## config.mk

```make
export PLATFORM = ihp-sg13g2
export DESIGN_NAME = alu_seq
export DESIGN_NICKNAME = d
export VERILOG_FILES = /design/src/rtl/alu_seq.sv
export SDC_FILE = /design/constraint.sdc
export NUM_CORES = 1
export LEC_CHECK = 0
export BUFFER_PORTS_ARGS = -buffer_cell sg13g2_buf_1
export CAP_MARGIN = 10
export CELL_PAD_IN_SITES_DETAIL_PLACEMENT = 1
export CELL_PAD_IN_SITES_GLOBAL_PLACEMENT = 1
export CORE_MARGIN = 25
export CORE_UTILIZATION = 29
export DETAILED_ROUTE_END_ITERATION = 12
export PLACE_DENSITY = 0.72
export SLEW_MARGIN = 5
export SYNTH_ARGS = -nofsm -noshare
export SYNTH_HDL_FRONTEND = slang
export SYNTH_SLANG_ARGS = --single-unit
```

## constraint.sdc

```tcl
create_clock -name clk -period 2.4 [get_ports clk]
set_input_delay 0.36 -clock clk [delete_from_list [all_inputs] [get_ports clk]]
set_output_delay 0.36 -clock clk [all_outputs]
set_load 0.05 [all_outputs]
```

## src/rtl/alu_seq.sv

```systemverilog
// alu_seq: multi-cycle sequencer in front of the 16-bit ALU (single ops, shift-by-N, multiply).
// Define ALU_SEQ_MUL_EN to build the 16x16 multiply (op 10); otherwise op 10 acts as reserved.
module alu_seq #(
    parameter int unsigned SHCNT_W = 4
) (
    input  logic        clk,
    input  logic        rst_n,
    input  logic        req_valid,
    output logic        req_ready,
    input  logic [3:0]  req_op,
    input  logic [15:0] req_a,
    input  logic [15:0] req_b,
    output logic        resp_valid,
    input  logic        resp_ready,
    output logic [15:0] resp_r,
    output logic        resp_z,
    output logic        resp_n,
    output logic        resp_c,
    output logic [2:0]  alu_func,
    output logic [15:0] alu_a,
    output logic [15:0] alu_b,
    input  logic [15:0] alu_r,
    input  logic        alu_z,
    input  logic        alu_n,
    input  logic        alu_c
);
    localparam int unsigned CNT_W = (SHCNT_W + 1 > 6) ? SHCNT_W + 1 : 6;
    localparam logic [3:0] OpShln = 4'd8;
    localparam logic [3:0] OpShrn = 4'd9;
    localparam logic [2:0] FnAdd  = 3'd0;
    localparam logic [2:0] FnShl  = 3'd3;
    localparam logic [2:0] FnShr  = 3'd4;
`ifdef ALU_SEQ_MUL_EN
    localparam logic [3:0] OpMul  = 4'd10;
`endif

    typedef enum logic [1:0] {StIdle, StExec, StDone} state_e;

    state_e             state_q, state_d;
    logic [3:0]         op_q;
    logic [15:0]        a_q, b_q;
    logic [CNT_W-1:0]   cnt_q, cnt_load;
    logic [15:0]        res_r_q;
    logic               res_z_q, res_n_q, res_c_q;
    logic               accept, last, is_alu, is_shift, kzero;
`ifdef ALU_SEQ_MUL_EN
    logic [15:0]        acc_q, mcand_q, mplier_q;
    logic               cacc_q, is_mul;

    assign is_mul = (op_q == OpMul);
`endif

    assign accept   = req_valid && req_ready;
    assign last     = (cnt_q == CNT_W'(1));
    assign is_alu   = ~op_q[3];
    assign is_shift = (op_q == OpShln) || (op_q == OpShrn);
    assign kzero    = (b_q[SHCNT_W-1:0] == '0);

    always_ff @(posedge clk or negedge rst_n) begin
        if (!rst_n) state_q <= StIdle;
        else        state_q <= state_d;
    end

    always_comb begin
        state_d = state_q;
        unique case (state_q)
            StIdle:  if (accept) state_d = StExec;
            StExec:  if (last) state_d = StDone;
            StDone:  if (resp_ready) state_d = StIdle;
            default: state_d = StIdle;
        endcase
    end

    always_comb begin
        req_ready  = (state_q == StIdle) && rst_n;
        resp_valid = (state_q == StDone);
        resp_r     = res_r_q;
        resp_z     = res_z_q;
        resp_n     = res_n_q;
        resp_c     = res_c_q;
        alu_func   = 3'd0;
        alu_a      = 16'h0;
        alu_b      = 16'h0;
        if (state_q == StExec) begin
            if (is_alu) begin
                alu_func = op_q[2:0];
                alu_a    = a_q;
                alu_b    = b_q;
            end else if (is_shift && !kzero) begin
                alu_func = op_q[0] ? FnShr : FnShl;
                alu_a    = a_q;
            end
`ifdef ALU_SEQ_MUL_EN
            else if (is_mul) begin
                // Even count = add phase, odd count = shift phase.
                if (!cnt_q[0]) begin
                    alu_func = FnAdd;
                    alu_a    = acc_q;
                    alu_b    = mcand_q;
                end else begin
                    alu_func = FnShl;
                    alu_a    = mcand_q;
                end
            end
`endif
        end
    end

    always_comb begin
        cnt_load = CNT_W'(1);
        if ((req_op == OpShln || req_op == OpShrn) && req_b[SHCNT_W-1:0] != '0) begin
            cnt_load = CNT_W'(req_b[SHCNT_W-1:0]);
        end
`ifdef ALU_SEQ_MUL_EN
        else if (req_op == OpMul) begin
            cnt_load = CNT_W'(32);
        end
`endif
    end

    always_ff @(posedge clk or negedge rst_n) begin
        if (!rst_n) begin
            op_q    <= 4'd0;
            a_q     <= 16'h0;
            b_q     <= 16'h0;
            cnt_q   <= '0;
            res_r_q <= 16'h0;
            res_z_q <= 1'b0;
            res_n_q <= 1'b0;
            res_c_q <= 1'b0;
`ifdef ALU_SEQ_MUL_EN
            acc_q    <= 16'h0;
            mcand_q  <= 16'h0;
            mplier_q <= 16'h0;
            cacc_q   <= 1'b0;
`endif
        end else if (accept) begin
            op_q  <= req_op;
            a_q   <= req_a;
            b_q   <= req_b;
            cnt_q <= cnt_load;
`ifdef ALU_SEQ_MUL_EN
            acc_q    <= 16'h0;
            mcand_q  <= req_a;
            mplier_q <= req_b;
            cacc_q   <= 1'b0;
`endif
        end else if (state_q == StExec) begin
            cnt_q <= cnt_q - CNT_W'(1);
            if (is_alu) begin
                res_r_q <= alu_r;
                res_z_q <= alu_z;
                res_n_q <= alu_n;
                res_c_q <= alu_c;
            end else if (is_shift) begin
                if (kzero) begin
                    res_r_q <= a_q;
                    res_z_q <= (a_q == 16'h0);
                    res_n_q <= a_q[15];
                    res_c_q <= 1'b0;
                end else begin
                    a_q <= alu_r;
                    if (last) begin
                        res_r_q <= alu_r;
                        res_z_q <= alu_z;
                        res_n_q <= alu_n;
                        res_c_q <= alu_c;
                    end
                end
            end
`ifdef ALU_SEQ_MUL_EN
            else if (is_mul) begin
                if (!cnt_q[0]) begin
                    if (mplier_q[0]) begin
                        acc_q  <= alu_r;
                        cacc_q <= cacc_q | alu_c;
                    end
                end else begin
                    mcand_q  <= alu_r;
                    mplier_q <= {1'b0, mplier_q[15:1]};
                end
                // Last step is a shift phase, so acc_q already holds the product.
                if (last) begin
                    res_r_q <= acc_q;
                    res_z_q <= (acc_q == 16'h0);
                    res_n_q <= acc_q[15];
                    res_c_q <= cacc_q;
                end
            end
`endif
            else begin
                res_r_q <= 16'h0;
                res_z_q <= 1'b1;
                res_n_q <= 1'b0;
                res_c_q <= 1'b0;
            end
        end
    end
endmodule
```

### Word-level counts from Yosys, hierarchy flattened

Index checks and enable logic that the tools add are counted.

* flip-flop bits (word level): 63
* input port bits: 59
* output and inout bits: 56
* word-level logic and storage cells: 77

* $add $sub $neg: 1
* equal/unequal tests: 12
* muxes and demuxes: 37
* bitwise operators: 1
* reductions and logical operators: 17

Operators with widths (number)
* 16-bit two-way mux: 14
* 4-bit == test, second input constant: 4
* 16-bit zero test: 1
* 1-bit two-way mux: 12
* 3-bit two-way mux: 4
* 6-bit two-way mux: 2
* 6-bit by 1-bit == test with 1-bit output, second input constant: 1
* 2-bit two-way mux: 3
* 2-bit inequality test, second input constant: 3
* 2-bit one-hot mux with 3 select lines: 1
* 3-bit AND reduction: 2
* 2-bit nonzero test: 3
* 6-bit by 1-bit subtractor with 6-bit output, second input constant: 1
* 1-bit logical AND: 4
* 4-bit zero test: 1
* 4-bit two-way mux: 1
* 4-bit by 3-bit inequality test with 1-bit output, second input constant: 1
* 4-bit AND reduction: 1
* 4-bit nonzero test: 1
* 2-bit by 1-bit == test with 1-bit output, second input constant: 1
* 2-bit == test, second input constant: 1
* 2-bit zero test: 1
* 1-bit logical OR: 2
* 2-bit by 1-bit inequality test with 1-bit output, second input constant: 1
* other kinds (2): 2

### Logic depth before layout (Yosys ltp)

* depth after elaboration: 6
* gate-level depth with buffers: 8
* depth with buffers taken out: 5

### Least setup slack after synthesis

Ideal clock, no wire load.

* path kind: flip-flop to output port
* start: reg b_q[3]
* end: out alu_a[10]
* arrival time: 1.051 ns
* data required time: 2.040 ns
* setup slack: 0.989 ns
* stages on the path, launching flop included: 8
* path buffers: 3
* cell sequence: dfrbpq_1 -> nor4_2 -> o21ai_1 -> buf_4 -> and2_1 -> buf_2 -> buf_2 -> and2_1

* longest elaborated chain between the ends: 6

RTL lines
* start, declared: line 41 `logic [15:0] a_q, b_q;`
* start signal, assigned: line 140 `b_q <= req_b;`
* 4-bit zero test: line 57 `assign kzero = (b_q[SHCNT_W-1:0] == '0);`
* 1-bit zero test: line 89 `end else if (is_shift && !kzero) begin`
* 1-bit logical AND: line 89
* 16-bit two-way mux: line 89
* 16-bit two-way mux: line 85 `if (is_alu) begin`
* 16-bit two-way mux: line 84 `if (state_q == StExec) begin`
* end, declared: line 20 `output logic [15:0] alu_a,`

No other way between the ends.

### Worst setup path after layout

* start: reg op_q[1]
* end: out alu_a[5]

* longest elaborated chain between the ends: 6
* elaborated cells on any way between the ends: 7
* classes of those cells: 2 x eq/ne; 3 x mux; 2 x reduce/logical

RTL lines
* start, declared: line 40 `logic [3:0] op_q;`
* start signal, assigned: line 138 `op_q <= req_op;`
* 4-bit == test: line 56 `assign is_shift = (op_q == OpShln) || (op_q == OpShrn);`
* 1-bit logical OR (*): line 56
* 1-bit logical AND (*): line 89
* 16-bit two-way mux (*): line 89
* 16-bit two-way mux (*): line 85
* 16-bit two-way mux (*): line 84

Mark *: on every way between the ends. The rest lies on a longest branch, timed or not.

==> metrics <==
die area=35,900 sq um; TritonCTS clock tree=built; slew margin rel.=a little over four fifths; WP data required=2.04 ns; #FFs+latches synth=63; Hold Fails Final Rpt=0; Critical Path Fanout Max=8; Pwr per Cell Area=807 nW/um^2; via count=about 2,700; Post-CTS Setup Repair Bufs=0; # setup viols final=0; max-fanout violation count=1; failing checks=max-fanout violations; CTS HTree Levels=4; CTS resizes=0; Hold Path Sink=resp_c; Hold Path Stages=3; number of max-cap violations=0; r2r setup slk=0.76 ns; Critical Path AT=1.64 ns; Metal4 routed WL=around 57 microns; CP Class=reg -> out; Netlist cell types=28; leakage power=between 700 and 800 nW; Sequential Power Share=40.2%; DRT iter0 DRCs=about 110; RSZ-0062 raised after global routing=false; Metal2 wire length=7970 microns; Pre-Repair DR Iteration Count=4; logic gate share of total power=36.6%; first-pass GRT wire length=22,500 microns; largest cells by area after synthesis=dfrbpq_1 55%, mux2_1 8.0%, o21ai_1 6.1%; Initial Utilization=29.9%; nets=519; Area growth syn-to-layout=28.9%; CTS Buf Count=17; post-route cell area=7280 sq um; die height=190 microns; Max clock buf depth=2; number of global-route vias before repair=3,042; Worst-Margin Slew=~0.39 ns; antenna violations before repair=0; Routed WL per cell=32.9 microns; r2r worst-path depth=7; Tot GR Track Use=between 5 and 6%; post-layout min period=2.00 ns; Int Power=3.78 mW; CTS Root Cell=buf_8; CTS Hold Bufs=0; Port Buf Inserts=114; R2R Path End=resp_r[10]; WL final=15,100 microns; largest net degree at the start of global routing=17; Synth area leader=dfrbpq_1; post-synth top area share=54.6%; site row count=36; crit share post-route=83.5%; synthesized area=5650 sq um; hold_sp=alu_c; share of cells above drive strength 1=under 10%; VDD IR-drop max=9.01 mV; Startpoint Class=flop; diodes inserted=0; Routed Antenna Nets=0; register area share after synthesis=54.6%; # Taps=0; Clk Latency, worst-skew pair=just under 0.3 ns; Psw=2.10 mW; syn_nets=372; drt via density=about 5.8; count of final max-slew check failures=0; Clock Sinks=63; Fmax=499 MHz; global route overflow=0; Die Wd=190 microns; routability cong.=between 0.5 and 0.6; syn avg cell area=18.0 sq um; Core Region=18,900 sq um; routed length on Metal3=about 7100 microns; RR Startpoint=cnt_q[0]; Hold WC Path Type=in -> reg; Fillers=1,347; worst clock skew=0.00442 ns; I/O pin count=115; Yosys warnings=1; CP endpoint kind=primary output; clock share of power=23.3%; Post-DP HPWL=12,600 microns; switching fraction of total power=35.7%; total negative slack=0 ns; status=finished with violations; Mapped Cells=313; DRC=0; Placed Area=6530 sq um; Reg clk slew, reported paths=about 0.03 ns
[per-layer routing]
metal   vias up  part of all wire [%]  GRT usage (%)
Metal5        -                     0              0
Metal1     1422                     -              -
Metal3       10                    47           9.65
Metal2     1236                    53           13.7
Metal4        0                  0.38              0
[registers in the layout, indices dropped and copies added (netlist names)]
| signal | cells |
|---|---|
| state_q | 2 |
| resp_c | 1 |
| cnt_q | 6 |
| b_q | 16 |
| op_q | 4 |
| resp_n | 1 |
| resp_z | 1 |
| resp_r | 16 |
| a_q | 16 |
[logic make-up after synthesis]
family,count (synthesis),share of synthesized area [%]
buffers and inverters,33,4.69
muxes,25,8.03
and+or+nand+nor,115,18.1
DFF,63,54.6
xor gates and xnor gates,3,0.771
AOI/OAI and AO/OA,74,13.8
[worst max-delay path by stage]
stage / startpoint / end / slack [ns] / depth (start not counted)
after CTS: b_q[3] / alu_a[5] / 0.36 / 6
after floorplan: b_q[3] / alu_a[10] / 0.99 / 7
final: op_q[1] / alu_a[5] / 0.40 / 6
after global routing: b_q[3] / alu_a[5] / 0.23 / 6
after global placement: op_q[1] / alu_a[5] / 0.75 / 6
after detailed placement: b_q[3] / alu_a[5] / 0.67 / 6
[per-stage QoR]
stage | cells | hold WS [ns] | power (mW) | utilization [%] | setup slack (ns)
final | 459 | 0.247 | 5.88 | 38.6 | 0.395
after detailed placement | 441 | 0.275 | 4.56 | 34.6 | 0.674
after CTS | 459 | 0.221 | 5.95 | 38.6 | 0.360
after global routing | 459 | 0.218 | 6.19 | 38.6 | 0.228
after global placement | 441 | 0.270 | 4.51 | 34.6 | 0.752
after floorplan | 313 | 0.285 | 3.97 | - | 0.989
[synthesized netlist by cell type, drive strengths merged]
| cell type | n |
|---|---|
| a21oi | 11 |
| inv | 14 |
| nor2b | 4 |
| a221oi | 1 |
| and2 | 34 |
| nand2 | 34 |
| mux2 | 25 |
| nor2 | 6 |
| xnor2 | 1 |
| xor2 | 2 |
| and3 | 2 |
| nand3b | 1 |
| buf | 19 |
| nor4 | 8 |
| nor3 | 5 |
| a22oi | 22 |
| nand2b | 16 |
| a21o | 2 |
| or2 | 3 |
| nand3 | 2 |
| dfrbpq | 63 |
| o21ai | 38 |
[critical path, stage by stage (launching register included)]
cell	delay, ns
dfrbpq_1	0.20
or2_1	0.15
o21ai_1	0.32
and2_1	0.18
buf_1	0.17
and2_1	0.13
buf_1	0.21
[cell usage in the layout (no fill, tap or decap), drive strengths merged]
cell type	n
or2	3
nor2	6
a221oi	1
and2	34
nand3	2
nand2	34
o21ai	38
mux2	25
nand2b	16
a21oi	11
nor2b	4
a21o	2
nor3	5
nor4	8
buf	164
and3	2
xor2	2
xnor2	1
dfrbpq	63
inv	15
nand3b	1
a22oi	22
[final cells by class]
type | instances | area, sq um | area share, %
inverters | 14 | 76.2 | 1.05
clock inverters | 1 | 5.44 | 0.0747
clock buffers | 17 | 749 | 10.3
repair buffers | 147 | 1070 | 14.7
flip-flops and latches | 63 | 3090 | 42.4
multi-input cells | 217 | 2300 | 31.5
[power groups by stage]
stage | Combinational, mW | Sequential, mW | Clock [mW]
after detailed placement | 2.19 | 2.37 | 0
after CTS | 2.20 | 2.37 | 1.39
final | 2.15 | 2.36 | 1.37
after global placement | 2.15 | 2.36 | 0
after floorplan | 1.45 | 2.52 | 0
after global routing | 2.34 | 2.41 | 1.44
Note: power is estimated with default switching activity, not from simulation.
